### config.mk
export PLATFORM = asap7
export DESIGN_NAME = tmds_soft_serializer
export DESIGN_NICKNAME = d
export VERILOG_FILES = /design/src/rtl/tmds_pkg.sv /design/src/rtl/tmds_sym_fifo.sv /design/src/rtl/tmds_soft_serializer.sv
export SDC_FILE = /design/constraint.sdc
export NUM_CORES = 1
export LEC_CHECK = 0
export BUFFER_PORTS_ARGS = -buffer_cell BUFx3_ASAP7_75t_R
export CAP_MARGIN = 40
export CORE_MARGIN = 1.2
export CORE_UTILIZATION = 43
export CORNER = BC
export DETAILED_ROUTE_END_ITERATION = 10
export HOLD_SLACK_MARGIN = 2.0
export SYNTH_ARGS = -nofsm -noshare
export SYNTH_HDL_FRONTEND = slang
export SYNTH_SLANG_ARGS = --single-unit
### constraint.sdc
# times in ps, capacitances in fF
create_clock -name clk_pixel_x5 -period 200 [get_ports clk_pixel_x5]
set_clock_uncertainty 20 [all_clocks]
set_input_delay 20 -clock clk_pixel_x5 [delete_from_list [all_inputs] [get_ports clk_pixel_x5]]
set_output_delay 20 -clock clk_pixel_x5 [all_outputs]
set_load 1 [all_outputs]
### src/rtl/tmds_pkg.sv
// rtl/tmds_pkg.sv - shared TMDS symbol constants, symbol type and width helpers
package tmds_pkg;
   localparam int TMDS_WIDTH = 10;

   typedef logic [TMDS_WIDTH-1:0] tmds_sym_t;

   // control-period symbols, named by {C1,C0}
   localparam tmds_sym_t TMDS_CTRL_00 = 10'b1101010100;
   localparam tmds_sym_t TMDS_CTRL_01 = 10'b0010101011;
   localparam tmds_sym_t TMDS_CTRL_10 = 10'b0101010100;
   localparam tmds_sym_t TMDS_CTRL_11 = 10'b1010101011;

   // index width for something with n distinct values, never below one bit
   function automatic int idx_w(input int n);
      return (n <= 2) ? 1 : $clog2(n);
   endfunction

   localparam int TMDS_BIT_IDX_W = idx_w(TMDS_WIDTH);
   localparam int TMDS_COUNT_W   = $clog2(TMDS_WIDTH + 1);
endpackage

### src/rtl/tmds_sym_fifo.sv
// rtl/tmds_sym_fifo.sv - synchronous symbol FIFO with registered occupancy, no fall-through
module tmds_sym_fifo
   import tmds_pkg::*;
#(
   parameter int DATA_W = 30,
   parameter int DEPTH  = 4,
   localparam int PTR_W = idx_w(DEPTH),
   localparam int LVL_W = $clog2(DEPTH + 1)
) (
   input  logic              clk,
   input  logic              rst,
   input  logic              wr_en,
   input  logic [DATA_W-1:0] wr_data,
   input  logic              rd_en,
   output logic [DATA_W-1:0] rd_data,
   output logic              full,
   output logic              empty,
   output logic [LVL_W-1:0]  level
);
   logic [DATA_W-1:0] mem [DEPTH];
   logic [PTR_W-1:0]  wr_ptr;
   logic [PTR_W-1:0]  rd_ptr;
   logic              push;
   logic              pop;

   // full/empty come from the registered level, so a same-cycle pop never frees a slot
   assign full    = (level == LVL_W'(DEPTH));
   assign empty   = (level == '0);
   assign push    = wr_en && !full;
   assign pop     = rd_en && !empty;
   assign rd_data = mem[rd_ptr];

   // pointer and occupancy bookkeeping; reset discards all contents
   always_ff @(posedge clk or posedge rst) begin
      if (rst) begin
         wr_ptr <= '0;
         rd_ptr <= '0;
         level  <= '0;
      end else begin
         if (push) wr_ptr <= wr_ptr + 1'b1;
         if (pop)  rd_ptr <= rd_ptr + 1'b1;
         case ({push, pop})
            2'b10:   level <= level + 1'b1;
            2'b01:   level <= level - 1'b1;
            default: level <= level;
         endcase
      end
   end

   // storage array, written only on an accepted push
   always_ff @(posedge clk) begin
      if (push) mem[wr_ptr] <= wr_data;
   end
endmodule

### src/rtl/tmds_soft_serializer.sv
// rtl/tmds_soft_serializer.sv - multi-lane soft serializer; SERIALIZER_CLOCK_LANE_EN adds the out_clk lane
module tmds_soft_serializer
   import tmds_pkg::*;
#(
   parameter int              CHANNELS       = 3,
   parameter int              WIDTH          = TMDS_WIDTH,
   parameter int              BITS_PER_CYCLE = 2,
   parameter int              LSB_FIRST      = 1,
   parameter int              FIFO_DEPTH     = 4,
   parameter logic [WIDTH-1:0] IDLE_WORD     = TMDS_CTRL_00
) (
   input  logic                                   clk_pixel_x5,
   input  logic                                   reset,
   input  logic                                   enable,
   input  logic                                   in_valid,
   output logic                                   in_ready,
   input  logic [WIDTH-1:0]                       in_data [CHANNELS],
   output logic [CHANNELS-1:0][BITS_PER_CYCLE-1:0] out_bits,
   output logic                                   word_strobe,
   output logic [$clog2(FIFO_DEPTH+1)-1:0]        fifo_level,
   output logic                                   underrun,
   input  logic                                   clear_underrun
`ifdef SERIALIZER_CLOCK_LANE_EN
   ,
   output logic [BITS_PER_CYCLE-1:0]              out_clk
`endif
);
   localparam int                CYCLES    = WIDTH / BITS_PER_CYCLE;
   localparam int                SLOT_W    = idx_w(CYCLES);
   localparam logic [SLOT_W-1:0] LAST_SLOT = SLOT_W'(CYCLES - 1);

   logic [SLOT_W-1:0]         slot;
   logic                      load;
   logic                      take;
   logic                      fifo_full;
   logic                      fifo_empty;
   logic [CHANNELS*WIDTH-1:0] wr_data;
   logic [CHANNELS*WIDTH-1:0] head;
   logic [WIDTH-1:0]          shreg [CHANNELS];

   // the shifter always emits bit 0 first, so MSB-first symbols are mirrored on entry
   function automatic logic [WIDTH-1:0] orient(input logic [WIDTH-1:0] s);
      logic [WIDTH-1:0] r;
      r = s;
      if (LSB_FIRST == 0) begin
         for (int i = 0; i < WIDTH; i++) r[i] = s[WIDTH-1-i];
      end
      return r;
   endfunction

   assign load     = (slot == LAST_SLOT);
   assign take     = load && enable && !fifo_empty;
   assign in_ready = !fifo_full;

   // flatten the per-lane symbols into one FIFO entry, lane 0 in the low bits
   always_comb begin
      wr_data = '0;
      for (int c = 0; c < CHANNELS; c++) wr_data[c*WIDTH +: WIDTH] = in_data[c];
   end

   tmds_sym_fifo #(
      .DATA_W (CHANNELS * WIDTH),
      .DEPTH  (FIFO_DEPTH)
   ) u_fifo (
      .clk     (clk_pixel_x5),
      .rst     (reset),
      .wr_en   (in_valid),
      .wr_data (wr_data),
      .rd_en   (take),
      .rd_data (head),
      .full    (fifo_full),
      .empty   (fifo_empty),
      .level   (fifo_level)
   );

   // slot counter, symbol-start strobe and sticky underrun flag (a new underrun beats a clear)
   always_ff @(posedge clk_pixel_x5 or posedge reset) begin
      if (reset) begin
         slot        <= LAST_SLOT;
         word_strobe <= 1'b0;
         underrun    <= 1'b0;
      end else begin
         slot        <= load ? '0 : slot + 1'b1;
         word_strobe <= load;
         if (load && enable && fifo_empty) underrun <= 1'b1;
         else if (clear_underrun)          underrun <= 1'b0;
      end
   end

   // per-lane shift registers: load a symbol (or idle) at the boundary, otherwise shift out
   always_ff @(posedge clk_pixel_x5 or posedge reset) begin
      if (reset) begin
         for (int c = 0; c < CHANNELS; c++) shreg[c] <= '0;
      end else begin
         for (int c = 0; c < CHANNELS; c++) begin
            if (load) shreg[c] <= orient(take ? head[c*WIDTH +: WIDTH] : IDLE_WORD);
            else      shreg[c] <= shreg[c] >> BITS_PER_CYCLE;
         end
      end
   end

   // outputs are the low end of each shift register, so nothing combinational reaches them
   always_comb begin
      out_bits = '0;
      for (int c = 0; c < CHANNELS; c++) out_bits[c] = shreg[c][BITS_PER_CYCLE-1:0];
   end

`ifdef SERIALIZER_CLOCK_LANE_EN
   // clock pattern in time order: WIDTH/2 ones in the earliest bits, then zeros
   localparam logic [WIDTH-1:0] CLK_PATTERN = {WIDTH{1'b1}} >> (WIDTH - WIDTH/2);

   logic [WIDTH-1:0] clk_sr;

   // clock lane restarts at every symbol boundary so it stays slot-aligned with the data
   always_ff @(posedge clk_pixel_x5 or posedge reset) begin
      if (reset)     clk_sr <= '0;
      else if (load) clk_sr <= CLK_PATTERN;
      else           clk_sr <= clk_sr >> BITS_PER_CYCLE;
   end

   assign out_clk = clk_sr[BITS_PER_CYCLE-1:0];
`endif
endmodule

Word level (Yosys, flattened, before mapping)
Memory sizes are Yosys's and may differ from the RTL's.
Cells that the tools add are included.
{"block": "totals", "reg_bits": 42, "mem_bits_rw": 120, "inputBits": 35, "output_inout_bits": 12, "elab_cells": 41, "memories": 1}
{"block": "op_classes", "n_addsub": 5, "n_eq_ne": 4, "n_mux": 12, "n_reduce_logical": 10}
{"memory": "u_fifo.mem", "depth": 4, "width": 30, "read_ports": 1, "rd_clocked_by_memory_dff": 0, "write_ports": 1, "line_no": "tmds_sym_fifo.sv:20", "rtl": "logic [DATA_W-1:0] mem [DEPTH];"}
{"cell": "$mux 10", "n": 6}
{"cell": "$add 3x1->3 const B", "n": 2}
{"cell": "$eq 3x3->1 const B", "n": 2}
{"cell": "$pmux 3 s2", "n": 1}
{"cell": "$logic_and 1x1->1", "n": 5}
{"cell": "$add 2x1->2 const B", "n": 2}
{"cell": "$mux 1", "n": 4}
{"cell": "$reduce_bool 2->1", "n": 2}
{"cell": "$logic_not 3->1", "n": 1}
{"cell": "$mux 3", "n": 1}
{"cell": "$sub 3x1->3 const B", "n": 1}
{"cell": "$eq 2x1->1 const B", "n": 1}
{"cell": "$eq 2x2->1 const B", "n": 1}
{"cell": "$logic_not 1->1", "n": 2}

Longest topological paths before layout
Gate-level depths: netlist (run 1).
{"block": "depth", "ltp_word": 6, "depth_mapped": 7, "mapped_depth_nobuf": 4}

Cells and area by module
A second synthesis (run 1) with hierarchy kept.
{"block": "unflattened", "hier_cells": 826, "area_unflattened_um2": 108.708}
{"module": "tmds_sym_fifo", "n_inst": 1, "cells_each": 672, "area_per_inst_um2": 85.118, "seq_area_each_um2": 37.646}
{"module": "tmds_soft_serializer", "n_inst": 1, "cells_each": 154, "area_per_inst_um2": 23.590, "seq_area_each_um2": 13.268}

Worst setup path before layout (run 1)
OpenSTA, ideal clock, no wires.
{"block": "synth_path", "path_type": "register -> register", "startpoint": "register u_fifo.level[0]", "endpoint": "memory u_fifo.mem[1][0]", "setup_ps": 15.0, "arrival_ps": 160.2, "required_ps": 165.0, "path_slack_ps": 4.8, "stages_incl_launch_ff": 7, "path_buffers": 2, "period_less_slack_ps": 195.2, "cell_sequence": "DFFASRHQNx1 NAND2x1 OA211x2 BUFx6f AND2x4 BUFx6f AO21x2"}
{"block": "synth_between", "elab_chain_len": 5}
{"element": "start: declaration", "line_no": "tmds_sym_fifo.sv:18", "rtl": "output logic [LVL_W-1:0] level"}
{"element": "start signal: assignment", "line_no": "tmds_sym_fifo.sv:43", "rtl": "2'b10: level <= level + 1'b1;"}
{"element": "start signal: assignment", "line_no": "tmds_sym_fifo.sv:44", "rtl": "2'b01: level <= level - 1'b1;"}
{"element": "start signal: assignment", "line_no": "tmds_sym_fifo.sv:45", "rtl": "default: level <= level;"}
{"element": "$eq 3x3->1", "line_no": "tmds_sym_fifo.sv:27", "rtl": "assign full = (level == LVL_W'(DEPTH));"}
{"element": "$logic_not 1->1", "line_no": "tmds_sym_fifo.sv:29", "rtl": "assign push = wr_en && !full;"}
{"element": "$logic_and 1x1->1", "line_no": "tmds_sym_fifo.sv:29"}
{"element": "$mux 1", "line_no": "tmds_sym_fifo.sv:52", "rtl": "if (push) mem[wr_ptr] <= wr_data;"}
{"element": "$mux 1 (not written as such)", "line_no": "tmds_sym_fifo.sv:52"}
{"element": "end: declaration", "line_no": "tmds_sym_fifo.sv:20"}
Every way passes these cells.

Worst setup path after layout (run 1)
{"block": "layout_path", "startpoint": "register u_fifo.level[1]", "endpoint": "output port in_ready"}
{"block": "layout_between", "elab_chain_len": 2}
{"element": "$eq 3x3->1", "line_no": "tmds_sym_fifo.sv:27"}
{"element": "$logic_not 1->1", "line_no": "tmds_soft_serializer.sv:53", "rtl": "assign in_ready = !fifo_full;"}
{"element": "end: declaration", "line_no": "tmds_soft_serializer.sv:16", "rtl": "output logic in_ready,"}
Every way passes these cells.

==> results.tsv, run 1 <==
stage	metric	value	unit
drt	Iteration-0 DRC Markers	165	
logic_synthesis	largest cells by area after synthesis	DFFHQNx1 (32%), DFFASRHQNx1 (15%), OA211x2 (6.5%)	
drt	Detailed Route WL	2170	um
drt	M4 wire length	145	um
critical_path	CP max FO	3	
drt	DRT antenna net count	0	
logic_synthesis	top_reg_cell synth	DFFHQNx1	
layout	Ant. Diodes	0	
timing	Period minus WS final	211	ps
global_route	largest net degree at the start of global routing	32	
drt	vias per cell	6.35	
clock_network	CTS Buf Count	17	
critical_path	CP required	160	ps
clock_network	CTS root buffer	BUFx4	
logic_synthesis	Synth cell types	31	
layout	FILL cells	1377	
logic_synthesis	yosys warns	1	
timing	fin crit share	106	%
global_route	gr usage total	7.88	%
drt	DRT Pass-1 Iters	4	
layout	Post-Route Utilization	54.7	%
critical_path	CP Data Arrival Time	171	ps
power_and_ir_drop	total power	6.80	mW
clock_network	Max clock buf depth	2	
timing	Final WS setup	-11.3	ps
die	row count	58	
drt	WL/cell	1.80	um
timing	Peak Freq	4730	MHz
logic_synthesis	Seq/Total Area, Yosys	46.7	%
layout	commonest non-fill, non-tap cell in the layout	BUFx2	
timing	final hold violations	0	
layout	share of cells above drive strength 1	42.3	%
timing	RSZ-0062 raised after global routing	yes	
die	DIE AREA	336	um2
global_route	GRT overflow	0	
logic_synthesis	share of the synthesized area in the top cell type	32.1	%
placed_design	final weighted congestion in routability-driven placement	0.525	
drt	DRC Markers	0	
status	failing checks	setup timing	
job	Max-Cap Viols	0	
critical_path	crit start category	register	
power_and_ir_drop	pwr dens	50000	nW/um2
die	Initial Util	43.8	%
clock_network	H-tree Lvls	4	
hold_path	Min-Delay Path Class	in -> reg	
layout	nets	1113	
global_route	number of global-route vias before repair	7072	
power_and_ir_drop	P_leak	77.2	nW
logic_synthesis	cell accounting for the most synthesized area	DFFHQNx1	
layout	most frequent cells in the layout	BUFx2 (170), DFFHQNx1 (120), INVx1 (116), NOR2x1 (78), BUFx3 (77)	
status	status	finished, violations left	
clock_network	Worst-path clk slew	12	ps
critical_path	Critical Path Sink Type	output pin	
clock_network	CTS sink cnt	162	
layout	P&R area growth vs syn	24.7	%
logic_synthesis	post-synthesis register bit count	162	
logic_synthesis	Post-Synthesis Cells	812	
clock_network	CTS tree	done	
clock_network	Worst-Skew Late Latency	63	ps
power_and_ir_drop	Peak supply drop	15.8	mV
logic_synthesis	Avg Inst Size Synth	0.134	um2
placed_design	# port buffers	46	
logic_synthesis	Post-synth ARST share	25.9	%
timing	fin. max-slew vios	0	
die	die width	18.3	um
timing	Slew HR	77.9	%
die	Die Height	18.3	um
timing	Slew @ Worst Pin	70.7	ps
drt	DR vias	7659	
drt	wire length on M3	1050	um
logic_synthesis	synthesized cell area	109	um2
timing	final setup vio count	2	
die	CORE AREA	249	um2
drt	wire length on M2	930	um
global_route	first-pass GRT wire length	3450	um
placed_design	dpl hpwl	1340	um
die	Ports	47	
critical_path	Crit Path Category	reg -> out	
-- cell families after synthesis --
kind of cell	share of synthesized area, %
compound gates	25.4
xor+xnor	0.896
buf+inv	11.2
flops	46.7
other cells	0.0401
simple gates	15.7
-- where the power goes --
part	leakage, nW	switching, mW	total, mW	internal (mW)
sequential	23.3	0.376	2.46	2.08
combinational	49.1	1.46	3.20	1.74
clock	4.78	0.502	1.14	0.637
total	77.2	2.34	6.80	4.46
-- sequential cells by signal (all words and copies together), names as in the netlist --
name,flops
u_fifo.mem,120
out_bits,6
u_fifo.wr_ptr,2
u_fifo.level,3
slot,3
underrun,1
shreg,24
u_fifo.rd_ptr,2
word_strobe,1
-- final cells by class --
cell class                      count  area (um2)  share of cell area, %
Clock inverter                     10       0.875                  0.644
Sequential cell                   162        50.9                   37.5
Tap cell                          116        3.38                   2.49
Inverter                          119        5.29                   3.89
Clock buffer                       22        4.36                   3.21
Timing Repair Buffer              275        23.4                   17.2
Tie cell                           42        1.84                   1.35
Multi-Input combinational cell    461        45.8                   33.7
-- per-layer routing --
layer | vias to the layer above | part of all wire, % | track usage (%)
M1 | 3140 | - | -
M2 | 4169 | 43 | 19.2
M3 | 310 | 48 | 15.4
M4 | 38 | 6.7 | 1.94
M5 | 2 | 1.9 | 1.90
M6 | 0 | 0.14 | 0
M7 | - | 0 | 0
-- worst paths after layout --
kind / start / end / slack, ps / cells after the start
max: u_fifo.level[1] / in_ready / -11 / 4
min: in_data[15] / u_fifo.mem[3][15] / 5 / 6
max reg2reg: u_fifo.level[0] / u_fifo.rd_ptr[1] / -0.9 / 6
min reg2reg: shreg[5] / shreg[3] / 12 / 1
max in group asynchronous: reset / slot[2] / 95 / 9
min in group asynchronous: reset / out_bits[2] / 12 / 8
-- cell usage after synthesis (21+ instances only) --
| master | n |
|---|---|
| OA21x2 | 21 |
| OA211x2 | 61 |
| AOI21x1 | 31 |
| AO21x2 | 60 |
| AO21x1 | 69 |
| DFFASRHQNx1 | 42 |
| AND3x1 | 33 |
| DFFHQNx1 | 120 |
| INVx1 | 118 |
| NAND2x1 | 65 |
| NOR2x1 | 78 |
| BUFx2 | 37 |
-- critical path: stages, from the launching register on --
cell and delay [ps]:
DFFASRHQNx1 50, NAND2x1 16, BUFx3 15, OR2x2 15
BUFx3 13
-- stage by stage --
step	area [um2]	std cells	TNS (ps)	hold WS, ps	setup slack, ps
2_1_floorplan	111	853	0	3.58	4.79
3_3_place_gp	117	993	0	7.86	5.90
3_5_place_dp	117	993	0	7.28	4.27
4_1_cts	134	1195	-14.5	2.14	-14.5
5_1_grt	136	1207	-59.5	2.26	-17.3
6_report	136	1207	-12.2	4.77	-11.3
-- what timing repair did --
item | in CTS | in global routing
resized for setup | 1 | 17
endpoints found under the hold margin | 180 | 3
cloned | 0 | 3
setup endpoints to repair | 2 | 41
pin swaps | 1 | 2
setup buffers | 3 | 8
hold buffers | 167 | 1
No activity file was read; power rests on OpenSTA's default activity.
==> run 2: changes to the inputs <==
Settings changed: REMOVE_ABC_BUFFERS set to 1, SYNTH_HIERARCHICAL set to 1, SYNTH_MINIMUM_KEEP_SIZE set to 0.
==> run 2 against run 1 <==
The flow still finishes with violations (setup timing). Critical path depth grew 5. Sequential cell count is the same. Register-to-register slack lost 14 ps. Wire length grew 12%. Area after synthesis shrank 0.26%. First-iteration DRC count shrank 9.7%. Core utilization grew 5.6 points. Via count grew 7.7%. Synthesized cell count grew 1.7%. Combinational power grew 22%. Worst setup slack lost 3.9 ps. Final cell count grew 5.1%. Critical path type is now reg -> reg. Largest cell class unchanged.
==> results.tsv, run 2 <==
stage	metric	value	unit	change
critical_path	Slowest Stage Delay on Critical Path	43	ps	was 50 ps
critical_path	Crit Path Category	reg -> reg		was reg -> out
timing	Period minus WS final	215	ps	was 211 ps
power_and_ir_drop	Comb power frac	50.4	%	was 47.1%
layout	Ant. Diodes	0		unchanged
critical_path	crit start category	register		unchanged
critical_path	most used cell, CP	BUFx6f		was BUFx3
clock_network	CTS Buf Count	17		unchanged
power_and_ir_drop	sequential power share	32.6	%	was 36.2%
power_and_ir_drop	switching power	2.55	mW	was 2.34 mW
hold_path	hold depth	6		unchanged
global_route	gr usage total	7.89	%	was 7.88%
power_and_ir_drop	P_leak	92.9	nW	was 77.2 nW
timing	Peak Freq	4650	MHz	was 4730 MHz
layout	most frequent cells in the layout	BUFx2 (174), AO21x1 (142), DFFHQNx1 (120), INVx1 (103), BUFx3 (83)		was BUFx2 (170), DFFHQNx1 (120), INVx1 (116), NOR2x1 (78), BUFx3 (77)
critical_path	CP Data Arrival Time	253	ps	was 171 ps
layout	design area	149	um2	was 136 um2
critical_path	CP required	238	ps	was 160 ps
timing	fin. max-slew vios	0		unchanged
drt	Iteration-0 DRC Markers	149		was 165
timing	final hold violations	0		unchanged
critical_path	FF-to-FF setup slack	-15	ps	was -0.9 ps
power_and_ir_drop	total power	7.72	mW	was 6.80 mW
timing	RSZ-0062 raised after global routing	yes		unchanged
drt	DRC Markers	0		unchanged
placed_design	# port buffers	46		unchanged
timing	Final WS setup	-15.2	ps	was -11.3 ps
power_and_ir_drop	pwr dens	51800	nW/um2	was 50000 nW/um2
drt	DRT antenna net count	0		unchanged
placed_design	final weighted congestion in routability-driven placement	0.537		was 0.525
timing	fin crit share	108	%	was 106%
layout	share of cells above drive strength 1	46.0	%	was 42.3%
global_route	GRT overflow	0		unchanged
clock_network	CTS sink cnt	162		unchanged
die	die width	18.3	um	about the same
critical_path	Reg2Reg Depth	9		was 6
critical_path	Critical Path Sink Type	register		was output pin
layout	nets	1174		was 1113
clock_network	H-tree Lvls	4		unchanged
critical_path	cell family with most CP delay	buffers and inverters		was flip-flops
power_and_ir_drop	clock power share	17.0	%	was 16.8%
timing	Slew @ Worst Pin	90.9	ps	was 70.7 ps
global_route	first-pass GRT wire length	3510	um	was 3450 um
global_route	largest net degree at the start of global routing	33		was 32
logic_synthesis	top-count cell post-synth	AO21x1		was DFFHQNx1
die	CORE AREA	248	um2	was 249 um2
die	Initial Util	43.9	%	was 43.8%
logic_synthesis	Post-synth top cells	AO21x1 (142), DFFHQNx1 (120), INVx1 (106), NOR2x1 (96), NAND2x1 (62)		was DFFHQNx1 (120), INVx1 (118), NOR2x1 (78), AO21x1 (69), NAND2x1 (65)
clock_network	Worst-path clk slew	13	ps	was 12 ps
critical_path	crit-path cells	BUFx3, NAND2x2, BUFx6f, OA211x2, BUFx6f, BUFx6f, BUFx12f, NOR2x1, AO21x2		was NAND2x1, BUFx3, OR2x2, BUFx3
drt	WL/cell	1.91	um	was 1.80 um
die	Die Height	18.3	um	about the same
logic_synthesis	post-synthesis register bit count	162		unchanged
layout	Top reg by flops	u_fifo/mem		was u_fifo.mem
logic_synthesis	Avg Inst Size Synth	0.132	um2	was 0.134 um2
clock_network	CTS tree	done		unchanged
clock_network	Max clock buf depth	2		unchanged
logic_synthesis	Seq/Total Area, Yosys	46.8	%	was 46.7%
critical_path	CP max-delay cell	DFFASRHQNx1		unchanged
logic_synthesis	largest cells by area after synthesis	DFFHQNx1 (32%), DFFASRHQNx1 (15%), AO21x1 (11%)		was DFFHQNx1 (32%), DFFASRHQNx1 (15%), OA211x2 (6.5%)
die	row count	58		unchanged
drt	DR vias	8252		was 7659
power_and_ir_drop	Sw Ratio	33.0	%	was 34.4%
clock_network	Worst-Skew Late Latency	62	ps	was 63 ps
critical_path	Worst R2R End	u_fifo/mem[0][17]		was u_fifo.rd_ptr[1]
logic_synthesis	Post-synth ARST share	25.9	%	unchanged
hold_path	WHS Endpoint	u_fifo/mem[3][12]		was u_fifo.mem[3][15]
critical_path	Reg-to-Reg Start	u_fifo/level[1]		was u_fifo.level[0]
clock_network	CTS root buffer	BUFx4		unchanged
job	Max-Cap Viols	0		unchanged
layout	P&R area growth vs syn	37.3	%	was 24.7%
timing	Slew HR	71.6	%	was 77.9%
layout	max FFs per register	120		unchanged
die	Ports	47		unchanged
placed_design	dpl hpwl	1370	um	was 1340 um
status	status	finished, violations left		unchanged
logic_synthesis	Post-Synthesis Cells	826		was 812
hold_path	Min-Delay Path Class	in -> reg		unchanged
logic_synthesis	top_reg_cell synth	DFFHQNx1		unchanged
critical_path	worst path bufs/invs	5		was 2
power_and_ir_drop	Peak supply drop	18.5	mV	was 15.8 mV
logic_synthesis	Synth cell types	26		was 31
global_route	number of global-route vias before repair	7260		was 7072
status	failing checks	setup timing		unchanged
logic_synthesis	synthesized cell area	109	um2	about the same
hold_path	hold_sp	in_data[12]		was in_data[15]
drt	vias per cell	6.51		was 6.35
drt	DRT Pass-1 Iters	4		unchanged
layout	commonest non-fill, non-tap cell in the layout	BUFx2		unchanged
power_and_ir_drop	Int Pwr	5.17	mW	was 4.46 mW
critical_path	CP max FO	6		was 3
timing	final setup vio count	126		was 2
logic_synthesis	cell accounting for the most synthesized area	DFFHQNx1		unchanged
placed_design	Area after DPL	118	um2	was 117 um2
drt	Detailed Route WL	2420	um	was 2170 um
die	DIE AREA	335	um2	was 336 um2
logic_synthesis	yosys warns	33		was 1
logic_synthesis	share of the synthesized area in the top cell type	32.2	%	was 32.1%
==> run 2: cell types whose count changed in the layout (fill, tap and decap cells not counted), sizes merged, moves of 2 or more <==
cell and change:
AND2 -2, NOR2 +19, BUF +58, OAI21 +16, OR5 +22, OR3 -7
AO21 +23, INV -20, OA21 +27, OAI22 -15, OA211 -25, AOI21 -30
==> run 2: cell type report <==
cell class                 count  area, um2
clock inverter                 3      0.248
clock buffer                  29       5.96
multi-input combinational    484       50.0
tie                           42       1.84
tap                          116       3.38
inverter                     106       4.68
timing repair buffer         326       32.2
sequential                   162       50.9
fill                        1281       98.6
==> run 2: power groups by stage <==
stage	logic, mW	clock network (mW)	registers, mW
final	3.89	1.32	2.52
after global routing	4.05	1.36	2.54
after CTS	3.42	1.32	2.44
after detailed placement	3.10	0	2.46
after global placement	3.09	0	2.47
after floorplan	2.22	0	2.55
==> run 2: worst min-delay path, delay by kind of cell <==
family	cells	cell delay, ps
buffers and inverters	5	61
AO/OA/AOI/OAI	1	16
==> run 2: how the worst max path moves through the flow <==
stage,from,end,cells after the start
2_1_floorplan,u_fifo/rd_ptr[0],out_bits[0],5
3_3_place_gp,u_fifo/rd_ptr[0],shreg[17],8
3_5_place_dp,u_fifo/rd_ptr[0],shreg[17],8
4_1_cts,u_fifo/rd_ptr[0],shreg[17],8
5_1_grt,u_fifo/level[1],u_fifo/mem[0][17],9
6_report,u_fifo/level[1],u_fifo/mem[0][17],9
==> run 2: timing repair <==
| action | in CTS | in global routing |
|---|---|---|
| endpoints found under the hold margin | 184 | 2 |
| gates cloned | 4 | 17 |
| setup buffers | 11 | 22 |
| endpoints found under the setup margin | 35 | 151 |
| hold buffers | 167 | 2 |
| gates resized for setup | 40 | 130 |
| pin swaps | 30 | 43 |
==> run 2: logic make-up (layout without fill, tap and decap cells) <==
kind of cell / count (synthesis) / in the layout / share of synthesized area [%]
simple gates: 221 / 221 / 18.7
buf+inv: 178 / 464 / 10.6
flops: 162 / 162 / 46.8
compound gates: 257 / 257 / 23.0
xor+xnor: 6 / 6 / 0.885
other cells: 2 / 42 / 0.0805
==> run 2: metal layers <==
layer	wire length (um)	part of all wire (%)	global-route usage, %
M2	1020	42	19.1
M3	1200	50	15.8
M4	154	6.4	1.72
M5	44	1.8	1.83
M6	0	0	0
M7	0	0	0
==> run 2: through the flow <==
stage / utilization (%) / setup slack [ps] / TNS (ps) / hold WS, ps / std cells
floorplan: - / -266 / -14235 / -2.56 / 794
global placement: 47.4 / -9.01 / -112 / 10.7 / 1014
detailed placement: 47.4 / -10.4 / -138 / 10.7 / 1014
CTS: 56.2 / -11.2 / -279 / 2.34 / 1228
global route: 60.2 / -19.5 / -1558 / 3.28 / 1268
finish: 60.2 / -15.2 / -950 / 4.69 / 1268
==> run 3: changes to the inputs <==
Settings changed: GPL_TIMING_DRIVEN set to 0, RECOVER_POWER set to 25.
==> run 3 against run 2 <==
The flow still finishes with violations (setup timing). Core utilization grew 2.3 points. Sequential share of layout area shrank 1.3 points. Cell area grew 3.9%. Power grew 4.8%. Critical path depth is the same. Sequential cell count is the same. Via count grew 6.3%. Die area is the same. Worst setup slack lost 14 ps. Final cell count grew 2.1%. Largest power group unchanged.
==> results.tsv, run 3 (same netlist as run 2, synthesis figures left out) <==
stage	metric	value	unit	change
layout	Top reg by flops	u_fifo/mem		unchanged
layout	commonest non-fill, non-tap cell in the layout	BUFx2		unchanged
drt	DRT antenna net count	0		unchanged
timing	fin crit share	115	%	was 108%
clock_network	Worst-Skew Late Latency	64	ps	was 62 ps
drt	DRC Markers	0		unchanged
critical_path	CP required	227	ps	was 238 ps
critical_path	Slowest Stage Delay on Critical Path	51	ps	was 43 ps
timing	Period minus WS final	229	ps	was 215 ps
power_and_ir_drop	switching power	2.83	mW	was 2.55 mW
critical_path	CP Depth	9		unchanged
critical_path	CP Data Arrival Time	256	ps	was 253 ps
drt	Iteration-0 DRC Markers	182		was 149
power_and_ir_drop	clock power share	13.8	%	was 17.0%
layout	Ant. Diodes	0		unchanged
timing	final hold violations	0		unchanged
critical_path	Crit Path Category	reg -> reg		unchanged
die	Ports	47		unchanged
critical_path	Critical Path Sink Type	register		unchanged
placed_design	Post-Place Cells	969		was 1014
global_route	number of global-route vias before repair	7911		was 7260
power_and_ir_drop	Int Pwr	5.27	mW	was 5.17 mW
timing	setup TNS	-2078	ps	was -950 ps
timing	Slew @ Worst Pin	134	ps	was 90.9 ps
layout	share of cells above drive strength 1	50.0	%	was 46.0%
drt	vias per cell	6.78		was 6.51
drt	DRT Pass-1 Iters	4		unchanged
timing	Final WS setup	-29.4	ps	was -15.2 ps
layout	register area	50.9	um2	unchanged
critical_path	Reg-to-Reg Start	u_fifo/rd_ptr[0]		was u_fifo/level[1]
hold_path	hold_sp	enable		was in_data[12]
layout	P&R area growth vs syn	42.6	%	was 37.3%
timing	Slew HR	58.2	%	was 71.6%
job	Max-Cap Viols	0		unchanged
clock_network	CTS root buffer	BUFx4		unchanged
layout	area of the multi-input gates	52.9	um2	was 50.0 um2
global_route	first-pass GRT wire length	4250	um	was 3510 um
power_and_ir_drop	Peak supply drop	21.5	mV	was 18.5 mV
power_and_ir_drop	Comb power frac	54.8	%	was 50.4%
die	CORE AREA	248	um2	unchanged
hold_path	Min-Delay Path Class	in -> reg		unchanged
clock_network	H-tree Lvls	4		unchanged
clock_network	Max clock buf depth	2		unchanged
critical_path	worst path bufs/invs	4		was 5
die	Initial Util	43.9	%	unchanged
layout	most frequent cells in the layout	BUFx2 (172), AO21x1 (142), DFFHQNx1 (120), INVx1 (100), BUFx3 (91)		was BUFx2 (174), AO21x1 (142), DFFHQNx1 (120), INVx1 (103), BUFx3 (83)
power_and_ir_drop	sequential power share	31.4	%	was 32.6%
clock_network	CTS sink cnt	162		unchanged
layout	max FFs per register	120		unchanged
hold_path	hold depth	6		unchanged
layout	nets	1201		was 1174
power_and_ir_drop	Sw Ratio	35.0	%	was 33.0%
timing	final setup vio count	156		was 126
placed_design	# port buffers	46		unchanged
die	die width	18.3	um	unchanged
critical_path	crit-path cells	BUFx3, BUFx12f, BUFx16f, NAND2x2, OA211x2, AO21x1, INVx1, OR5x1, OAI21x1		was BUFx3, NAND2x2, BUFx6f, OA211x2, BUFx6f, BUFx6f, BUFx12f, NOR2x1, AO21x2
layout	FILL cells	1301		was 1281
critical_path	Reg2Reg Depth	9		unchanged
power_and_ir_drop	pwr dens	52200	nW/um2	was 51800 nW/um2
die	row count	58		unchanged
placed_design	dpl ws	-145	ps	was -10.4 ps
clock_network	CTS tree	done		unchanged
status	status	finished, violations left		unchanged
critical_path	CP max-delay cell	DFFASRHQNx1		unchanged
timing	RSZ-0062 raised after global routing	yes		unchanged
clock_network	CTS Buf Count	17		unchanged
clock_network	Worst-path clk slew	13	ps	about the same
timing	Peak Freq	4360	MHz	was 4650 MHz
power_and_ir_drop	total power	8.09	mW	was 7.72 mW
placed_design	dpl hpwl	1180	um	was 1370 um
drt	WL/cell	2.22	um	was 1.91 um
global_route	largest net degree at the start of global routing	25		was 33
status	failing checks	setup timing		unchanged
critical_path	Worst Setup SP	u_fifo/rd_ptr[0]		was u_fifo/level[1]
layout	Layout Cells excl Fill	1295		was 1268
die	Die Height	18.3	um	unchanged
critical_path	crit start category	register		unchanged
placed_design	final weighted congestion in routability-driven placement	0.512		was 0.537
drt	DR vias	8774		was 8252
critical_path	cell family with most CP delay	buffers and inverters		unchanged
timing	fin. max-slew vios	0		unchanged
drt	Detailed Route WL	2870	um	was 2420 um
global_route	gr usage total	10.1	%	was 7.89%
power_and_ir_drop	P_leak	98.9	nW	was 92.9 nW
global_route	GRT overflow	0		unchanged
critical_path	CP max FO	7		was 6
die	DIE AREA	335	um2	unchanged
-- run 3: cell count changes in the layout (fill, tap and decap cells not counted), moves of 3 or more --
cell / previous run / this run
NOR2x1: 40 / 18
BUFx12f: 19 / 22
INVx5: 0 / 4
NAND2x1: 54 / 47
INVx3: 1 / 8
INVx1: 103 / 100
BUFx16f: 0 / 5
NAND2x2: 10 / 18
NOR2x2: 57 / 80
BUFx3: 83 / 91
OA211x2: 36 / 41
-- run 3: metrics by stage --
stage / util (%) / hold WS, ps / cell area [um2]
floorplan: - / -2.56 / 104
global placement: 44.8 / 8.95 / 111
detailed placement: 46.1 / 8.57 / 114
CTS: 60.6 / 2.03 / 150
global route: 62.6 / 4.11 / 155
finish: 62.6 / 6.07 / 155
-- run 3: power groups by stage --
stage / Clock (mW) / Sequential, mW / Combinational, mW
floorplan: 0 / 2.55 / 2.22
global placement: 0 / 2.57 / 2.45
detailed placement: 0 / 2.53 / 2.92
CTS: 1.11 / 2.49 / 4.13
global route: 1.15 / 2.57 / 4.60
finish: 1.12 / 2.54 / 4.43
-- run 3: what timing repair did --
action,CTS,global route
setup buffers,78,23
endpoints found under the hold margin,159,1
resized for setup,144,83
pin swaps,61,59
setup endpoints to repair,161,157
gates cloned,33,4
hold buffers,168,1
-- run 3: worst paths after layout --
kind | end | slack [ps]
worst max-delay path | shreg[15] | -29
worst min-delay path | underrun | 6
worst max register to register | shreg[15] | -29
worst min register to register | out_bits[5] | 12
max in group asynchronous | slot[2] | 46
min in group asynchronous | u_fifo/level[2] | 12
-- run 3: layout make-up --
type / instances / share of cell area (%)
multi-input combinational: 492 / 34.1
sequential: 162 / 32.8
timing repair buffer: 345 / 23.3
inverter: 106 / 3.10
clock buffer: 21 / 2.65
tap: 116 / 2.18
tie: 42 / 1.19
clock inverter: 11 / 0.602
-- run 3: routing by layer --
metal / share of wire (%) / GRT usage, % / routed length, um
M2: 38 / 24.4 / 1100
M3: 50 / 20.3 / 1430
M4: 10 / 2.49 / 296
M5: 1.6 / 2.03 / 47
M6: 0 / 0 / 0
M7: 0 / 0 / 0
-- run 3: worst min-delay path: cells and delay by family --
family,cells,cell delay (ps)
compound gates,1,17
buf+inv,5,63
